The PDK used here is ASAP7 with modified .lib files: the timing, capacitance and power values were changed, while the .lef, .gds and wire RC files are unchanged. All results below are for the modified .lib, and differ from what the original PDK gives.

===== src/rtl/mult_job_arbiter.sv =====
// Round-robin arbiter that time-shares one multiply/popcount engine among NREQ
// requesters. It launches one job at a time, routes results back, and aborts hung jobs.
module mult_job_arbiter #(
  parameter int NREQ    = 4,
  parameter int TIMEOUT = 64
) (
  input  logic                 clk,
  input  logic                 reset,
  input  logic [NREQ-1:0]      req,
  input  logic [24*NREQ-1:0]   req_a1,
  input  logic [24*NREQ-1:0]   req_a2,
  output logic [NREQ-1:0]      req_ack,
  output logic [NREQ-1:0]      rsp_valid,
  output logic [31:0]          rsp_product,
  output logic                 rsp_ok,
  output logic [5:0]           rsp_ones,
  output logic                 rsp_timeout,
  output logic                 eng_start,
  output logic                 eng_abort,
  output logic [23:0]          eng_a1,
  output logic [23:0]          eng_a2,
  input  logic                 eng_done,
  input  logic [31:0]          eng_product,
  input  logic                 eng_ok,
  input  logic [5:0]           eng_ones,
  output logic                 busy,
  output logic [15:0]          job_count,
  output logic [1:0]           dbg_state
);
  // Handshake: req is a level held with its operands until the one-cycle req_ack;
  // rsp_valid is a one-cycle pulse and rsp_* stay stable until the next response.
  localparam int IW  = (NREQ > 1) ? $clog2(NREQ) : 1;
  localparam int WDW = $clog2(TIMEOUT);

  typedef enum logic [1:0] {S_IDLE, S_ISSUE, S_WAIT, S_RESP} state_t;

  state_t           state_q, state_d;
  logic [IW-1:0]    last_q, last_d, grant_q, grant_d, pick_idx;
  logic             pick_valid;
  logic [23:0]      a1_q, a1_d, a2_q, a2_d;
  logic [WDW-1:0]   wd_q, wd_d;
  logic [31:0]      prod_q, prod_d;
  logic             ok_q, ok_d, to_q, to_d;
  logic [5:0]       ones_q, ones_d;
  logic [15:0]      job_q, job_d;

  // First requester after the previous winner, wrapping modulo NREQ.
  always_comb begin
    pick_valid = 1'b0;
    pick_idx   = '0;
    for (int i = 1; i <= NREQ; i++) begin
      if (!pick_valid && req[(int'(last_q) + i) % NREQ]) begin
        pick_valid = 1'b1;
        pick_idx   = IW'((int'(last_q) + i) % NREQ);
      end
    end
  end

  always_comb begin
    state_d   = state_q;
    last_d    = last_q;
    grant_d   = grant_q;
    a1_d      = a1_q;
    a2_d      = a2_q;
    wd_d      = wd_q;
    prod_d    = prod_q;
    ok_d      = ok_q;
    ones_d    = ones_q;
    to_d      = to_q;
    job_d     = job_q;
    req_ack   = '0;
    rsp_valid = '0;
    eng_start = 1'b0;
    eng_abort = 1'b0;
    case (state_q)
      S_IDLE: begin
        if (pick_valid) begin
          grant_d = pick_idx;
          last_d  = pick_idx;
          a1_d    = req_a1[24*pick_idx +: 24];
          a2_d    = req_a2[24*pick_idx +: 24];
          state_d = S_ISSUE;
        end
      end
      S_ISSUE: begin
        req_ack[grant_q] = 1'b1;
        eng_start        = 1'b1;
        wd_d             = '0;
        state_d          = S_WAIT;
      end
      S_WAIT: begin
        // A completion in the expiry cycle still counts as success.
        if (eng_done) begin
          prod_d  = eng_product;
          ok_d    = eng_ok;
          ones_d  = eng_ones;
          to_d    = 1'b0;
          state_d = S_RESP;
        end else if (wd_q == WDW'(TIMEOUT - 1)) begin
          eng_abort = 1'b1;
          prod_d    = '0;
          ok_d      = 1'b0;
          ones_d    = '0;
          to_d      = 1'b1;
          state_d   = S_RESP;
        end else begin
          wd_d = wd_q + 1'b1;
        end
      end
      S_RESP: begin
        rsp_valid[grant_q] = 1'b1;
        if (!to_q) job_d = job_q + 16'd1;
        state_d = S_IDLE;
      end
      default: state_d = S_IDLE;
    endcase
  end

  always_ff @(posedge clk) begin
    if (reset) begin
      state_q <= S_IDLE;
      last_q  <= IW'(NREQ - 1);
      grant_q <= '0;
      a1_q    <= '0;
      a2_q    <= '0;
      wd_q    <= '0;
      prod_q  <= '0;
      ok_q    <= 1'b0;
      ones_q  <= '0;
      to_q    <= 1'b0;
      job_q   <= '0;
    end else begin
      state_q <= state_d;
      last_q  <= last_d;
      grant_q <= grant_d;
      a1_q    <= a1_d;
      a2_q    <= a2_d;
      wd_q    <= wd_d;
      prod_q  <= prod_d;
      ok_q    <= ok_d;
      ones_q  <= ones_d;
      to_q    <= to_d;
      job_q   <= job_d;
    end
  end

  assign eng_a1      = a1_q;
  assign eng_a2      = a2_q;
  assign rsp_product = prod_q;
  assign rsp_ok      = ok_q;
  assign rsp_ones    = ones_q;
  assign rsp_timeout = to_q;
  assign busy        = (state_q != S_IDLE);
  assign job_count   = job_q;
  assign dbg_state   = state_q;

endmodule


===== config.mk =====
export PLATFORM = asap7
export DESIGN_NAME = mult_job_arbiter
export DESIGN_NICKNAME = d
export VERILOG_FILES = /design/src/rtl/mult_job_arbiter.sv
export SDC_FILE = /design/constraint.sdc
export NUM_CORES = 1
export LEC_CHECK = 0
export BUFFER_PORTS_ARGS = -buffer_cell BUFx2_ASAP7_75t_R
export CORE_UTILIZATION = 50
export CORNER = WC
export CTS_CLUSTER_DIAMETER = 10
export DETAILED_ROUTE_END_ITERATION = 10
export PLACE_DENSITY = 0.83
export SETUP_SLACK_MARGIN = 2.0
export SLEW_MARGIN = 25
export SYNTH_ARGS = -nofsm -noshare
export SYNTH_HDL_FRONTEND = slang
export SYNTH_SLANG_ARGS = --single-unit
export WC_NLDM_LIB_FILES = /design/modified/asap7sc7p5t_AO_RVT_SS_nldm_211120.lib /design/modified/asap7sc7p5t_INVBUF_RVT_SS_nldm_220122.lib /design/modified/asap7sc7p5t_OA_RVT_SS_nldm_211120.lib /design/modified/asap7sc7p5t_SIMPLE_RVT_SS_nldm_211120.lib /design/modified/asap7sc7p5t_SEQ_RVT_SS_nldm_220123.lib

===== constraint.sdc =====
# times in ps, capacitances in fF
create_clock -name clk -period 380 [get_ports clk]
set_input_delay 76 -clock clk [delete_from_list [all_inputs] [get_ports clk]]
set_output_delay 76 -clock clk [all_outputs]
set_load 2 [all_outputs]

===== asap7_excerpts/config.mk =====
# Some lines of asap7/config.mk
# The design's config.mk overrides what is set with ?=.
export DONT_USE_CELLS          = *x1p*_ASAP7* *xp*_ASAP7*
export DONT_USE_CELLS          += SDF* ICG*
export PLACE_DENSITY ?= 0.60
export MIN_ROUTING_LAYER       ?= M2
export MIN_CLK_ROUTING_LAYER   ?= M4
export MAX_ROUTING_LAYER       ?= M7

===== asap7_excerpts/tech.lef =====
# Some lines of asap7/lef/asap7_tech_1x_201209.lef
LAYER M1
  TYPE ROUTING ;
  DIRECTION VERTICAL ;
  PITCH 0.036 ;
  WIDTH 0.018 ;
END M1
LAYER M2
  TYPE ROUTING ;
  DIRECTION HORIZONTAL ;
  WIDTH 0.018 ;
  PITCH 0.045 0.036 ;
END M2
LAYER M3
  TYPE ROUTING ;
  DIRECTION VERTICAL ;
  PITCH 0.036 ;
  WIDTH 0.018 ;
END M3
LAYER M4
  TYPE ROUTING ;
  DIRECTION HORIZONTAL ;
  PITCH 0.048 ;
  WIDTH 0.024 ;
END M4
LAYER M5
  TYPE ROUTING ;
  DIRECTION VERTICAL ;
  PITCH 0.048 ;
  WIDTH 0.024 ;
END M5
LAYER M6
  TYPE ROUTING ;
  DIRECTION HORIZONTAL ;
  PITCH 0.064 ;
  WIDTH 0.032 ;
END M6
LAYER M7
  TYPE ROUTING ;
  DIRECTION VERTICAL ;
  PITCH 0.064 ;
  WIDTH 0.032 ;
  TYPE ROUTING ;
  DIRECTION VERTICAL ;
END M7
# Some lines of asap7/lef/asap7sc7p5t_28_R_1x_220121a.lef
SITE asap7sc7p5t
  CLASS CORE ;
  SIZE 0.054 BY 0.270 ;
END asap7sc7p5t

===== asap7_excerpts/setRC.tcl =====
# Some lines of asap7/setRC.tcl
# Resistance in kohm and capacitance in fF, per um of wire. Final timing uses extracted values instead.
set_layer_rc -layer M2 -resistance 4.62311E-02 -capacitance 1.84542E-01
set_layer_rc -layer M3 -resistance 3.63251E-02 -capacitance 1.53955E-01
set_layer_rc -layer M4 -resistance 2.03083E-02 -capacitance 1.89434E-01
set_layer_rc -layer M5 -resistance 1.93005E-02 -capacitance 1.71593E-01
set_layer_rc -layer M6 -resistance 1.18619E-02 -capacitance 1.76146E-01
set_layer_rc -layer M7 -resistance 1.25311E-02 -capacitance 1.47030E-01
set_wire_rc -signal -resistance 3.23151E-02 -capacitance 1.73323E-01
set_wire_rc -clock -resistance 5.13971E-02 -capacitance 1.44549E-01

===== asap7_excerpts/modified/cells.lib =====
/* modified .lib (not the original values) */
/* An excerpt, not the whole library; the values are the modified ones that the flow read. It holds,
   for a selection of cell families, the type with the most instances after synthesis of the first
   run. Some cells of the worst setup path after layout of the first run are included. Some of that
   path's arcs have their delay table, with only the index points near the path's slews and loads.
   Further tables are examples, with their first few index points only. Units and nominal
   conditions, the same in each file, are given once. Other cells, attributes and tables are
   omitted. */
/* /design/modified/asap7sc7p5t_AO_RVT_SS_nldm_211120.lib (modified) */
library (asap7sc7p5t_AO_RVT_SS_nldm_211120) {
  delay_model : table_lookup;
  capacitive_load_unit (1,ff);
  leakage_power_unit : "1pW";
  time_unit : "1ps";
  voltage_unit : "1V";
  input_threshold_pct_fall : 50;
  input_threshold_pct_rise : 50;
  nom_voltage : 0.63;
  output_threshold_pct_fall : 50;
  output_threshold_pct_rise : 50;
  slew_lower_threshold_pct_fall : 10;
  slew_lower_threshold_pct_rise : 10;
  slew_upper_threshold_pct_fall : 90;
  slew_upper_threshold_pct_rise : 90;
  lu_table_template (delay_template_7x7_x1) {
    variable_1 : input_net_transition;
    variable_2 : total_output_net_capacitance;
  }
  power_lut_template (power_template_7x7_x1) {
    variable_1 : input_transition_time;
    variable_2 : total_output_net_capacitance;
  }
  cell (AO221x1_ASAP7_75t_R) {
    area : 0.1458;
    leakage_power () {
      value : 1847.65;
    }
    pin (Y) {
      direction : output;
      function : "(A1 * A2) + (B1 * B2) + (C)";
      timing () {
        related_pin : "A1";
        timing_sense : positive_unate;
        timing_type : combinational;
        cell_rise (delay_template_7x7_x1) {
          index_1 ("5, 10");
          index_2 ("0.72, 1.44, 2.88");
          values ( \
            "21.012, 24.3075, 30.0475", \
            "21.8337, 25.1365, 30.8813" \
          );
        }
      }
      internal_power () {
        related_pin : "C";
        when : "(!A1 * !A2 * !B1 * !B2)";
        rise_power (power_template_7x7_x1) {
          index_1 ("5, 10");
          index_2 ("0.72, 1.44, 2.88");
          values ( \
            "0.0699431, 0.0723564, 0.0745194", \
            "0.0688324, 0.0713057, 0.0735501" \
          );
        }
      }
    }
    pin (A1) {
      direction : input;
      capacitance : 0.358467;
    }
    pin (A2) {
      direction : input;
      capacitance : 0.331828;
    }
    pin (B1) {
      direction : input;
      capacitance : 0.396598;
    }
    pin (B2) {
      direction : input;
      capacitance : 0.36987;
    }
    pin (C) {
      direction : input;
      capacitance : 0.367274;
    }
  }
}
/* /design/modified/asap7sc7p5t_INVBUF_RVT_SS_nldm_220122.lib (modified) */
library (asap7sc7p5t_INVBUF_RVT_SS_nldm_211120) {
  lu_table_template (delay_template_7x7_x1) {
    variable_1 : input_net_transition;
    variable_2 : total_output_net_capacitance;
  }
  power_lut_template (power_template_7x7_x1) {
    variable_1 : input_transition_time;
    variable_2 : total_output_net_capacitance;
  }
  cell (BUFx2_ASAP7_75t_R) {
    area : 0.0729;
    leakage_power () {
      value : 2564.82;
    }
    pin (Y) {
      direction : output;
      function : "A";
      internal_power () {
        related_pin : "A";
        rise_power (power_template_7x7_x1) {
          index_1 ("5, 10");
          index_2 ("1.44, 2.88");
          values ( \
            "0.0794217, 0.0830392", \
            "0.0783238, 0.08182" \
          );
        }
      }
    }
    pin (A) {
      direction : input;
      capacitance : 0.49637;
    }
  }
  cell (BUFx3_ASAP7_75t_R) {
    area : 0.08748;
    pin (Y) {
      direction : output;
      function : "A";
      timing () {
        related_pin : "A";
        timing_sense : positive_unate;
        timing_type : combinational;
        cell_rise (delay_template_7x7_x1) {
          index_1 ("10, 20, 40");
          index_2 ("1.44, 2.88, 5.76");
          values ( \
            "14.2647, 16.5577, 20.6472", \
            "16.5573, 18.835, 22.9189", \
            "20.6476, 22.9516, 27.0171" \
          );
        }
      }
    }
    pin (A) {
      direction : input;
      capacitance : 0.575953;
    }
  }
  cell (INVx1_ASAP7_75t_R) {
    area : 0.04374;
    leakage_power () {
      value : 891.019;
    }
    pin (Y) {
      direction : output;
      function : "!A";
    }
    pin (A) {
      direction : input;
      capacitance : 0.654006;
    }
  }
  cell (INVx3_ASAP7_75t_R) {
    area : 0.0729;
    pin (Y) {
      direction : output;
      function : "!A";
      timing () {
        related_pin : "A";
        timing_sense : negative_unate;
        timing_type : combinational;
        cell_fall (delay_template_7x7_x1) {
          index_1 ("10, 20");
          index_2 ("1.44, 2.88");
          values ( \
            "8.48408, 10.7849", \
            "11.2209, 14.3869" \
          );
        }
      }
    }
    pin (A) {
      direction : input;
      capacitance : 1.85565;
    }
  }
}
/* /design/modified/asap7sc7p5t_OA_RVT_SS_nldm_211120.lib (modified) */
library (asap7sc7p5t_OA_RVT_SS_nldm_211120) {
  lu_table_template (delay_template_7x7_x1) {
    variable_1 : input_net_transition;
    variable_2 : total_output_net_capacitance;
  }
  cell (OA21x2_ASAP7_75t_R) {
    area : 0.10206;
    leakage_power () {
      value : 3219.43;
    }
    pin (Y) {
      direction : output;
      function : "(A1 * B) + (A2 * B)";
      timing () {
        related_pin : "A1";
        timing_sense : positive_unate;
        timing_type : combinational;
        cell_rise (delay_template_7x7_x1) {
          index_1 ("5, 10");
          index_2 ("1.44, 2.88");
          values ( \
            "22.346, 26.6396", \
            "23.479, 27.7786" \
          );
        }
      }
    }
    pin (A1) {
      direction : input;
      capacitance : 0.487355;
    }
    pin (A2) {
      direction : input;
      capacitance : 0.515778;
    }
    pin (B) {
      direction : input;
      capacitance : 0.505028;
    }
  }
}
/* /design/modified/asap7sc7p5t_SIMPLE_RVT_SS_nldm_211120.lib (modified) */
library (asap7sc7p5t_SIMPLE_RVT_SS_nldm_211120) {
  lu_table_template (delay_template_7x7_x1) {
    variable_1 : input_net_transition;
    variable_2 : total_output_net_capacitance;
  }
  cell (AND3x1_ASAP7_75t_R) {
    area : 0.08748;
    leakage_power () {
      value : 1402.25;
    }
    pin (Y) {
      direction : output;
      function : "(A * B * C)";
      timing () {
        related_pin : "A";
        timing_sense : positive_unate;
        timing_type : combinational;
        cell_rise (delay_template_7x7_x1) {
          index_1 ("5, 10");
          index_2 ("0.72, 1.44");
          values ( \
            "30.7448, 36.3378", \
            "31.9054, 37.4653" \
          );
        }
      }
    }
    pin (A) {
      direction : input;
      capacitance : 0.609021;
    }
    pin (B) {
      direction : input;
      capacitance : 0.567358;
    }
    pin (C) {
      direction : input;
      capacitance : 0.566481;
    }
  }
  cell (NAND2x1_ASAP7_75t_R) {
    area : 0.08748;
    leakage_power () {
      value : 1193.28;
    }
    pin (Y) {
      direction : output;
      function : "(!A) + (!B)";
      timing () {
        related_pin : "A";
        timing_sense : negative_unate;
        timing_type : combinational;
        cell_rise (delay_template_7x7_x1) {
          index_1 ("5, 10, 20");
          index_2 ("0.72, 1.44, 2.88");
          values ( \
            "12.3789, 16.3041, 23.989", \
            "13.7386, 17.6975, 25.4143", \
            "16.6642, 20.5991, 28.3162" \
          );
        }
      }
    }
    pin (A) {
      direction : input;
      capacitance : 1.06363;
    }
    pin (B) {
      direction : input;
      capacitance : 1.06311;
    }
  }
  cell (NOR2x1_ASAP7_75t_R) {
    area : 0.08748;
    leakage_power () {
      value : 2448.08;
    }
    pin (Y) {
      direction : output;
      function : "(!A * !B)";
      timing () {
        related_pin : "A";
        timing_sense : negative_unate;
        timing_type : combinational;
        cell_rise (delay_template_7x7_x1) {
          index_1 ("5, 10");
          index_2 ("0.72, 1.44, 2.88");
          values ( \
            "9.2035, 12.2726, 18.3437", \
            "10.2807, 13.3725, 19.4686" \
          );
        }
      }
    }
    pin (A) {
      direction : input;
      capacitance : 0.883793;
    }
    pin (B) {
      direction : input;
      capacitance : 0.898315;
    }
  }
  cell (OR3x1_ASAP7_75t_R) {
    area : 0.08748;
    leakage_power () {
      value : 1538.23;
    }
    pin (Y) {
      direction : output;
      function : "(A) + (B) + (C)";
    }
    pin (A) {
      direction : input;
      capacitance : 0.444835;
    }
    pin (B) {
      direction : input;
      capacitance : 0.413831;
    }
    pin (C) {
      direction : input;
      capacitance : 0.414253;
    }
  }
  cell (OR4x1_ASAP7_75t_R) {
    area : 0.10206;
    pin (Y) {
      direction : output;
      function : "(A) + (B) + (C) + (D)";
      timing () {
        related_pin : "C";
        timing_sense : positive_unate;
        timing_type : combinational;
        cell_fall (delay_template_7x7_x1) {
          index_1 ("20, 40");
          index_2 ("0.72, 1.44, 2.88, 5.76");
          values ( \
            "48.7215, 53.9563, 62.3381, 76.2164", \
            "51.591, 56.8216, 65.2133, 79.0787" \
          );
        }
      }
    }
    pin (A) {
      direction : input;
      capacitance : 0.44873;
    }
    pin (B) {
      direction : input;
      capacitance : 0.413003;
    }
    pin (C) {
      direction : input;
      capacitance : 0.409741;
    }
    pin (D) {
      direction : input;
      capacitance : 0.425206;
    }
  }
  cell (XNOR2x2_ASAP7_75t_R) {
    area : 0.16038;
    leakage_power () {
      value : 4067.15;
    }
    pin (Y) {
      direction : output;
      function : "(A * B) + (!A * !B)";
      timing () {
        related_pin : "A";
        timing_sense : positive_unate;
        timing_type : combinational;
        when : "B";
        cell_rise (delay_template_7x7_x1) {
          index_1 ("5, 10, 20");
          index_2 ("1.44, 2.88");
          values ( \
            "19.9801, 23.6674", \
            "20.8092, 24.4979", \
            "22.4435, 26.1254" \
          );
        }
      }
    }
    pin (A) {
      direction : input;
      capacitance : 0.811972;
    }
    pin (B) {
      direction : input;
      capacitance : 0.772912;
    }
  }
}
/* /design/modified/asap7sc7p5t_SEQ_RVT_SS_nldm_220123.lib (modified) */
library (asap7sc7p5t_SEQ_RVT_SS_nldm_220123) {
  lu_table_template (delay_template_7x7) {
    variable_1 : input_net_transition;
    variable_2 : total_output_net_capacitance;
  }
  power_lut_template (passive_power_template_7x1) {
    variable_1 : input_transition_time;
  }
  cell (DFFHQNx1_ASAP7_75t_R) {
    area : 0.2916;
    leakage_power () {
      value : 5509.42;
    }
    pin (QN) {
      direction : output;
      function : "IQN";
      timing () {
        related_pin : "CLK";
        timing_sense : non_unate;
        timing_type : rising_edge;
        cell_rise (delay_template_7x7) {
          index_1 ("10, 20");
          index_2 ("0.72, 1.44, 2.88");
          values ( \
            "69.9935, 77.5531, 89.946", \
            "73.6369, 81.1917, 93.5798" \
          );
        }
      }
    }
    pin (CLK) {
      direction : input;
      capacitance : 0.535966;
      internal_power () {
        when : "(!D * !QN)";
        fall_power (passive_power_template_7x1) {
          index_1 ("5, 10");
          values ( \
            "0.352016, 0.350375" \
          );
        }
      }
    }
    pin (D) {
      direction : input;
      capacitance : 0.629671;
    }
    ff (IQN,IQNN) {
      clocked_on : "CLK";
      next_state : "!D";
    }
  }
}

# results with the modified .lib
# Cells and area after synthesis of the first run, for the excerpt's cell types
# synth_cell_usage
cell_type,n,total_area_um2
BUFx2,127,9.258
DFFHQNx1,116,33.826
INVx1,114,4.986
NOR2x1,75,6.561
AND3x1,72,6.299
OA21x2,65,6.634
AO221x1,56,8.165
NAND2x1,51,4.461
OR3x1,11,0.962
OR4x1,8,0.816
XNOR2x2,4,0.642
BUFx3,2,0.175
types not in the excerpt (19),183,23.022
total,884,105.807

# Cell delays on the worst setup path of the routed design of the first run
# Loads are pin plus wire capacitance. Wire resistance can move a delay away from a plain table lookup.
# layout_launch
path_kind,register -> output
launch_clk_at_ps,70.3
# layout_path_arcs
cell_type,arc,edge_in_out,wire_delay_in_ps,in_slew_ps,fanout,load_fF,arc_delay_ps
DFFHQNx1,CLK to QN,rise to rise,0.0,13.4,2,1.28,77.1
BUFx3,A to Y,rise to rise,0.0,35.9,2,2.85,21.9
INVx3,A to Y,rise to fall,0.4,12.7,3,1.77,9.8
OR3x1,A to Y,fall to fall,0.1,9.4,2,1.29,37.6
OR4x1,C to Y,fall to fall,0.1,20.4,2,1.56,54.7
INVx1,A to Y,fall to rise,0.2,26.5,1,0.68,16.5
BUFx3,A to Y,rise to rise,0.1,18.1,1,2.76,18.0
# layout_path_end
arrival_time_ps,307.2
required_ps,304.0
slack_ps,-3.2

# results with the modified .lib
==> run summary, run 1 <==
Root Buffer - BUFx4
Worst Hold Class - input pin to flip-flop
worst r2r path cells - 5
max-slew violation count - 0
Yosys reg bits - 116
Net Count, Synth - 1122
R2R Setup Slk - 29 ps
Post-Syn Instances - 884
Crit Path Class - flip-flop to output port
first-pass GRT wire length - 4330 um
CP endpoint kind - output port
Post-DP HPWL - 2040 um
Critical Path Source Type - flip-flop
net switching power figure - 333 uW
sequential area share after synthesis - 32.0%
Port Buffers - 354
final wirelength - 2800 um
run status - complete, but fails checks
Int Pwr - 537 uW
drt pass-1 iters - 4
placed cell count - 1243
die area - 274 sq um
grt M4 use - 7.70%
Leakage - 2.41 uW
utilization after layout - 65.2%
number of H-tree branching levels - 4
area grow syn2layout - 27.5%
Chip Height - 16.5 um
part of the power in registers - 33.0%
vias - 9260
Final Wtd Congestion - 0.581
CP endpoint - eng_abort
Layout Skew - 6.00 ps
post-DR vias/cell - 7.22
Final Hold Fails - 0
Switching Fraction - 38.2%
Final ANT Viol Nets - 0
Nets - 1402
CP Launch Point - dbg_state[0]
Worst Path Arrival - 307 ps
Pwr Density - 6470 nW/um^2
drt drc - 0
Pwr Total - 872 uW
max cap viols - 0
Initial Utilization - 51.1%
hold slack - 38.1 ps
# fillers - 1117
final setup fails - 1
failing checks - setup timing
Logic pwr share - 34.1%
worst slew pin tran - 185 ps
clock power share - 32.9%
gr ovfl total - 0
relative slew slack - 42.0%
CTS clk-pin slew, worst paths - 14 ps
largest net degree at the start of global routing - 74
Mean Syn Cell Area - 0.120 sq um
Reg-to-Reg End - job_count[14]
TritonCTS Sinks - 116
Syn. warnings - 1
crit-path max FO - 3
GRT M2 Usage - 24.6%
gr usage total - 12.1%
share of layout cells above drive strength 1 - 51.0%
most common cell after layout, fill and taps aside - BUFx2
RR Startpoint - job_count[7]
worst slack, placed - 25.7 ps
site row count - 53
fin crit share - 101%
per-cell routed wire length - 2.18 um
unrepaired setup endpoints after global routing - true
Non-Filler Instances - 1283
CTS max path bufs - 2
Ports - 355
min cycle time layout - 383 ps
Peak VDD IR - 2.80 mV
antenna cells - 0
initial drt markers - 339
Highest Clock Rate - 2610 MHz
die width - 16.5 um
vias in the first global route - 8839
GRT M3 Usage - 21.5%
Core Area - 207 sq um
CP required - 304 ps
Num CTS Buffers - 17
CTS tree - done
post-synthesis cell area - 106 sq um
Synth cell types - 31
clock insertion delay at the later pin of the skew report - 71 ps
most frequent cells in the layout - BUFx2 (352), DFFHQNx1 (116), INVx1 (113), NOR2x1 (75), AND3x1 (72)
GRT busiest layer - M2
final worst slack - -3.23 ps
final cells by class:
type	count	area, sq um	share of cell area [%]
Multi-Input combinational cell	521	57.1	42.3
Sequential cell	116	33.8	25.1
Timing Repair Buffer	393	29.6	21.9
Inverter	115	5.07	3.76
Clock buffer	21	4.78	3.54
Tap cell	106	3.09	2.29
Clock inverter	11	1.49	1.10
critical path: stages, from the launching register on:
cell and delay, ps:
DFFHQNx1 77, BUFx3 22, INVx3 10, OR3x1 38
OR4x1 55, INVx1 16, BUFx3 18
metal layers:
layer | part of all wire [%] | wire [um]
M5 | 7.8 | 217
M2 | 32 | 903
M4 | 17 | 464
M7 | 0 | 0
M3 | 43 | 1210
M6 | 0 | 0
kinds of logic (layout without fill, tap and decap cells):
family | Yosys count | count (layout) | share of synthesized area [%]
compound gates | 266 | 266 | 31.7
xor+xnor | 9 | 9 | 1.41
simple gates | 246 | 246 | 20.8
buf+inv | 247 | 540 | 14.1
flops | 116 | 116 | 32.0
power groups by stage:
stage	Combinational [uW]	Sequential, uW	Clock [uW]
2_1_floorplan	242	291	0
3_3_place_gp	293	292	0
3_5_place_dp	295	293	0
4_1_cts	298	288	289
5_1_grt	313	289	300
6_report	298	288	287
cells in the mapped netlist:
cell      count  area (sq um)
AND2x2       13          1.14
AND2x4        1         0.146
AND3x1       72          6.30
AND3x2        1         0.102
AO211x2      20          4.67
AO21x1       24          2.10
AO221x1      56          8.16
AO32x1       28          3.27
AOI211x1      2         0.350
AOI21x1       4         0.467
AOI221x1      1         0.204
BUFx2       127          9.26
BUFx3         2         0.175
BUFx6f        3         0.437
DFFHQNx1    116          33.8
INVx1       114          4.99
INVx2         1        0.0583
NAND2x1      51          4.46
NAND3x1       1         0.160
NOR2x1       75          6.56
NOR3x1        1         0.160
OA211x2      61          7.12
OA21x2       65          6.63
OAI21x1       5         0.583
OR2x2         6         0.525
OR3x1        11         0.962
OR4x1         8         0.816
OR5x1         6         0.700
XNOR2x1       3         0.525
XNOR2x2       4         0.642
XOR2x2        2         0.321
per-stage QoR:
step	area, sq um	setup TNS, ps
global route	135	-31.5
CTS	135	-0.925
finish	135	-3.23
global placement	128	0
floorplan	106	0
detailed placement	128	0
flip-flops by register name (all words and copies together), names as in the netlist, 2 cells and up:
name         count
last_q           2
rsp_product     32
job_count       16
eng_a1          24
grant_q          2
eng_a2          24
dbg_state        2
wd_q             6
rsp_ones         6
what timing repair did:
item,4_1_cts,5_1_grt
cloned,0,0
setup endpoints to repair,1,4
setup buffers,8,0
resized for setup,2,0
hold buffers,0,0
pin swaps,3,1
how the worst min path moves through the flow:
| stage | depth (start not counted) | startpoint | end |
|---|---|---|---|
| finish | 4 | eng_product[10] | rsp_product[10] |
| floorplan | 1 | job_count[9] | job_count[9] |
| global route | 4 | eng_product[7] | rsp_product[7] |
| global placement | 1 | wd_q[5] | wd_q[5] |
| detailed placement | 1 | wd_q[5] | wd_q[5] |
| CTS | 4 | eng_product[1] | rsp_product[1] |
Note: power is estimated with default switching activity, not from simulation.
==> inputs of run 2 (changes only) <==
--- a/config.mk
+++ b/config.mk
@@ -10,6 +10,7 @@
 export CORNER = WC
 export CTS_CLUSTER_DIAMETER = 10
 export DETAILED_ROUTE_END_ITERATION = 10
+export GPL_TIMING_DRIVEN = 0
 export PLACE_DENSITY = 0.83
 export SETUP_SLACK_MARGIN = 2.0
 export SLEW_MARGIN = 25
# results with the modified .lib
==> run 2 against run 1 <==
Effect of this change:
- the run now ends clean
- sequential power hardly changed
- worst hold slack better by 0.48 ps
- via count is 4.9% higher
- utilization is 3.9 points higher
- power is 7.7% higher
- combinational power is 11% higher
- critical path type unchanged
- largest cell class unchanged
==> run summary, run 2 (synthesis gave the netlist of run 1 again) <==
Final Hold Fails - 0 (unchanged)
Final Wtd Congestion - 0.580 (-0.16%)
Worst Path Arrival - 304 ps (-4 ps)
share of layout cells above drive strength 1 - 54.9% (+4.0 points)
unrepaired setup endpoints after global routing - true
TritonCTS Sinks - 116 (unchanged)
die area - 274 sq um (unchanged)
final setup fails - 0 (-1)
Layout Skew - 5.53 ps (-0.474 ps)
antenna cells - 0 (unchanged)
Crit path max-delay family - simple AND/OR/NAND/NOR gates
Port Buffers - 354 (unchanged)
# fillers - 1179 (+5.6%)
min cycle time layout - 380 ps (-3.73 ps)
Core Area - 207 sq um (unchanged)
most common cell after layout, fill and taps aside - BUFx2
max cap viols - 0 (unchanged)
Nets - 1509 (+7.6%)
Peak VDD IR - 2.52 mV (-9.8%)
Ports - 355 (unchanged)
final wirelength - 2980 um (+6.6%)
CTS clk-pin slew, worst paths - 14 ps (about the same)
Pwr Density - 6580 nW/um^2 (+1.7%)
Post-DP HPWL - 2380 um (+17%)
number of hold buffers added after cts - 0 (unchanged)
most frequent cells in the layout - BUFx2 (479), DFFHQNx1 (116), INVx1 (114), NOR2x1 (75), AND3x1 (72)
CTS tree - done
crit path max-delay cell type - DFFHQNx1
crit path cell chain - BUFx6f, INVx4, OR3x1, OR4x1, INVx1, BUFx3
CP endpoint kind - output port
Leakage - 2.60 uW (+8.2%)
gr ovfl total - 0 (unchanged)
relative slew slack - 72.1% (+30 points)
Num CTS Buffers - 17 (unchanged)
crit-path max FO - 3 (unchanged)
CP Buf/Inv Count - 4 (unchanged)
max FFs per register - 32 (unchanged)
vias - 9716 (+4.9%)
die width - 16.5 um (unchanged)
CP required - 304 ps (about the same)
setup TNS - 0 ps (+3.23 ps)
drt pass-1 iters - 4 (unchanged)
area of the multi-input gates - 57.1 sq um (+0.10%)
Sequential Area - 33.8 sq um (unchanged)
clock insertion delay at the later pin of the skew report - 71 ps (about the same)
Root Buffer - BUFx4
initial drt markers - 265 (-22%)
crit-path max cell delay - 76 ps (about the same)
Crit Path Class - flip-flop to output port
Final ANT Viol Nets - 0 (unchanged)
largest net degree at the start of global routing - 17 (-77%)
post-DR vias/cell - 6.99 (-3.1%)
drt drc - 0 (unchanged)
worst slew pin tran - 89.2 ps (-96.3 ps)
site row count - 53 (unchanged)
run status - completed
Worst Hold Class - input pin to flip-flop
fin crit share - 99.9% (-0.98 points)
area grow syn2layout - 35.1%
Chip Height - 16.5 um (unchanged)
CTS max path bufs - 2 (unchanged)
Non-Filler Instances - 1389 (+8.3%)
max-slew violation count - 0 (unchanged)
Highest Clock Rate - 2640 MHz (+0.98%)
number of H-tree branching levels - 4 (unchanged)
Initial Utilization - 51.1% (unchanged)
gr usage total - 12.8% (+0.72 points)
per-cell routed wire length - 2.15 um (-1.5%)
vias in the first global route - 9360 (+5.9%)
first-pass GRT wire length - 4560 um (+5.2%)
Critical Path Source Type - flip-flop
placed cell count - 1344 (+8.1%)
## run 2: stage by stage
step,utilization (%),instance area [sq um],hold slack [ps],worst slack [ps],total power [uW]
floorplan,-,106,69.3,26.9,533
global placement,65.0,135,71.6,10.4,617
detailed placement,65.0,135,73.8,8.62,619
CTS,68.6,142,36.9,2.92,939
global route,69.0,143,34.9,-13.4,969
finish,69.0,143,38.6,0.498,940
## run 2: layout make-up
type,instances,share of cell area (%)
Tap cell,106,2.16
Sequential cell,116,23.7
Clock buffer,23,4.19
Buffer,132,6.91
Clock inverter,8,0.612
Multi-Input combinational cell,521,40.0
Inverter,115,3.55
Timing Repair Buffer,368,18.9
## run 2: path summary, 6_finish.rpt
kind | from | to | slack (ps) | depth (start not counted)
max | dbg_state[0] | eng_abort | 0.5 | 6
min | eng_done | wd_q[5] | 39 | 3
max reg2reg | dbg_state[0] | job_count[9] | 16 | 8
min reg2reg | job_count[9] | job_count[9] | 72 | 1
## run 2: worst register-to-register path: stages, from the launching register on
cell	delay (ps)
DFFHQNx1	76
BUFx6f	21
BUFx3	20
OR2x2	32
OR5x1	66
BUFx6f	22
OR2x2	34
OR5x1	61
AOI21x1	11
## run 2: power by group
part           total [uW]  switching (uW)  internal [uW]
Clock                 320             153            167
Combinational         332             178            152
Sequential            288            18.8            268
## run 2: per-layer routing
metal  vias up  routed length [um]  GRT usage (%)
M7           -                   0              0
M1        3823                   -              -
M6           0                   0              0
M4         203                 460           7.65
M2        4855                 962           25.8
M3         835                1350           24.0
M5           0                 211           5.81
## run 2: what timing repair did
action                     in CTS  in global routing
gates cloned                    0                  0
setup buffers                   6                  8
pin swaps                       3                  3
resized for setup               2                  3
setup endpoints to repair       1                 18
==> inputs of run 3 (changes only) <==
--- a/config.mk
+++ b/config.mk
@@ -5,13 +5,14 @@
 export SDC_FILE = /design/constraint.sdc
 export NUM_CORES = 1
 export LEC_CHECK = 0
-export BUFFER_PORTS_ARGS = -buffer_cell BUFx2_ASAP7_75t_R
-export CORE_UTILIZATION = 50
+export CORE_UTILIZATION = 64
 export CORNER = WC
 export CTS_CLUSTER_DIAMETER = 10
 export DETAILED_ROUTE_END_ITERATION = 10
+export DONT_BUFFER_PORTS = 1
 export GPL_TIMING_DRIVEN = 0
-export PLACE_DENSITY = 0.83
+export PLACE_DENSITY = 0.82
+export REMOVE_ABC_BUFFERS = 1
 export SETUP_SLACK_MARGIN = 2.0
 export SLEW_MARGIN = 25
 export SYNTH_ARGS = -nofsm -noshare
# results with the modified .lib
==> run 3 against run 2 <==
Effect of this change:
- the flow now finishes with violations (setup timing)
- cell area down 22%
- sequential share of layout area rose by 6.6 points
- utilization is 0.13 points lower
- die area down 19%
- critical path depth decreased by 2
- worst hold slack worse by 32 ps
- clock power fell by 4%
- global-route usage increased by 0.30 points
- critical path type unchanged
- largest power group is now the clock network
==> run summary, run 3 (synthesis gave the netlist of run 1 again) <==
Ports - 355 (unchanged)
crit-path max FO - 4 (+1)
post-DR vias/cell - 8.61 (+23%)
grt M4 use - 7.70% (+0.050 points)
GRT busiest layer - M2
Post-DP HPWL - 1880 um (-21%)
Leakage - 1.91 uW (-27%)
Hold Startpoint - reset
vias in the first global route - 7345 (-22%)
first-pass GRT wire length - 3780 um (-17%)
clock power share - 36.0% (+1.9 points)
Nets - 1058 (-30%)
GRT M2 Usage - 25.9% (+0.14 points)
crit path max-delay cell type - DFFHQNx1
worst slew pin tran - 167 ps (+77.4 ps)
R2R Setup Slk - 10 ps (-6 ps)
most frequent cells in the layout - DFFHQNx1 (116), INVx1 (111), NOR2x1 (75), AND3x1 (71), OA21x2 (65)
worst slack, placed - -57.4 ps (-66.1 ps)
Crit Path Class - flip-flop to output port
share of layout cells above drive strength 1 - 31.6% (-23 points)
failing checks - setup timing
Switching Fraction - 36.5% (-0.61 points)
hold slack - 6.28 ps (-32.3 ps)
hold endpoint - rsp_product[18]
die area - 221 sq um (-19%)
crit-path max cell delay - 83 ps (+7 ps)
Port Buffers - 0 (-100%)
unrepaired setup endpoints after global routing - true
utilization after layout - 68.9% (-0.13 points)
Root Buffer - BUFx4
Final Hold Fails - 0 (unchanged)
net switching power figure - 312 uW (-11%)
RR Startpoint - dbg_state[0]
crit path cell chain - INVx2, OR3x1, OR4x1, INVx2
number of H-tree branching levels - 4 (unchanged)
drt pass-1 iters - 4 (unchanged)
Int Pwr - 539 uW (-8.3%)
min cycle time layout - 381 ps (+1.09 ps)
max cap viols - 0 (unchanged)
Reg-to-Reg End - job_count[6]
max-slew violation count - 0 (unchanged)
Core Area - 162 sq um (-22%)
Min-Delay Path Depth - 1 (-2)
largest net degree at the start of global routing - 74 (+57)
part of the power in registers - 33.8% (+3.2 points)
relative slew slack - 47.9% (-24 points)
die width - 14.9 um (-10%)
CP Buf/Inv Count - 2 (-2)
run status - complete, but fails checks
critical path's most frequent cell - INVx2
final setup fails - 1 (+1)
Logic pwr share - 30.2% (-5.1 points)
worst r2r path cells - 7 (-1)
CTS tree - done
per-cell routed wire length - 2.68 um (+25%)
Crit path max-delay family - simple AND/OR/NAND/NOR gates
Worst Hold Class - input pin to flip-flop
CP endpoint kind - output port
CP required - 304 ps (about the same)
final worst slack - -0.596 ps (-1.09 ps)
Num CTS Buffers - 17 (unchanged)
initial drt markers - 301 (+14%)
max FFs per register - 32 (unchanged)
GRT M3 Usage - 24.0% (about the same)
Peak VDD IR - 2.89 mV (+15%)
Layout Skew - 4.93 ps (-0.596 ps)
antenna cells - 0 (unchanged)
Highest Clock Rate - 2630 MHz (-0.29%)
area grow syn2layout - 5.72%
gr ovfl total - 0 (unchanged)
TritonCTS Sinks - 116 (unchanged)
Final ANT Viol Nets - 0 (unchanged)
fin crit share - 100% (+0.29 points)
final wirelength - 2490 um (-17%)
Final Wtd Congestion - 0.598 (+3.1%)
CTS max path bufs - 2 (unchanged)
site row count - 47 (-11%)
Critical Path Source Type - flip-flop
Worst Path Arrival - 305 ps (about the same)
Pwr Density - 7620 nW/um^2 (+16%)
Chip Height - 14.9 um (-10%)
most common cell after layout, fill and taps aside - DFFHQNx1
vias - 7986 (-18%)
clock insertion delay at the later pin of the skew report - 69 ps (-2 ps)
gr usage total - 13.1% (+0.30 points)
Initial Utilization - 65.1% (+14 points)
CP Launch Point - dbg_state[0]
drt drc - 0 (unchanged)
CTS clk-pin slew, worst paths - 15 ps (about the same)
[run 3: cell types whose count changed in the layout (fill, tap and decap cells not counted), moves of 2 or more]
cell          delta
AO21x1           -2
INVx1            -3
BUFx3            -4
AO21x2           +2
BUFx4f          +16
CKINVDCx5p33     +2
BUFx6f          +14
INVx2            +4
BUFx2          -478
BUFx12           +2
INVx6            -4
[run 3: how the worst max path moves through the flow]
stage,cells past startpoint,slack [ps],endpoint
5_1_grt,4,-12,eng_abort
3_3_place_gp,5,-302,eng_a1[12]
6_report,4,-0.6,eng_abort
3_5_place_dp,7,-57,eng_a2[5]
4_1_cts,3,-3,eng_abort
2_1_floorplan,5,-204,last_q[1]
[run 3: through the flow]
| stage | cell area (sq um) | std cells | setup TNS, ps | power [uW] |
|---|---|---|---|---|
| final | 112 | 927 | -0.596 | 853 |
| after global routing | 112 | 927 | -23.6 | 879 |
| after detailed placement | 103 | 879 | -2148 | 544 |
| after global placement | 98.7 | 846 | -21336 | 529 |
| after CTS | 111 | 920 | -2.59 | 852 |
| after floorplan | 95.9 | 752 | -14721 | 498 |
[run 3: timing repair]
action,in CTS,in global routing
endpoints found under the hold margin,2,0
setup endpoints to repair,78,55
pin swaps,3,5
hold buffers,1,0
resized for setup,6,3
setup buffers,8,5
[run 3: power groups by stage]
stage | Combinational, uW | Sequential, uW | Clock [uW]
4_1_cts | 254 | 288 | 309
3_3_place_gp | 235 | 294 | 0
5_1_grt | 269 | 290 | 319
2_1_floorplan | 207 | 292 | 0
3_5_place_dp | 250 | 295 | 0
6_report | 257 | 288 | 307
[run 3: layer usage]
| metal | wire [um] | share of wire [%] | vias to the layer above |
|---|---|---|---|
| M2 | 767 | 31 | 4039 |
| M3 | 1090 | 44 | 804 |
| M5 | 219 | 8.8 | 0 |
| M4 | 413 | 17 | 221 |
| M1 | - | - | 2922 |
| M6 | 0 | 0 | 0 |
| M7 | 0 | 0 | - |
[run 3: layout make-up]
type | instances | area [sq um]
inverters | 115 | 5.09
clock inverters | 9 | 1.31
well taps | 94 | 2.74
clock buffers | 23 | 5.70
fillers | 794 | 50.5
flip-flops and latches | 116 | 33.8
multi-input cells | 521 | 57.2
repair buffers | 49 | 5.96
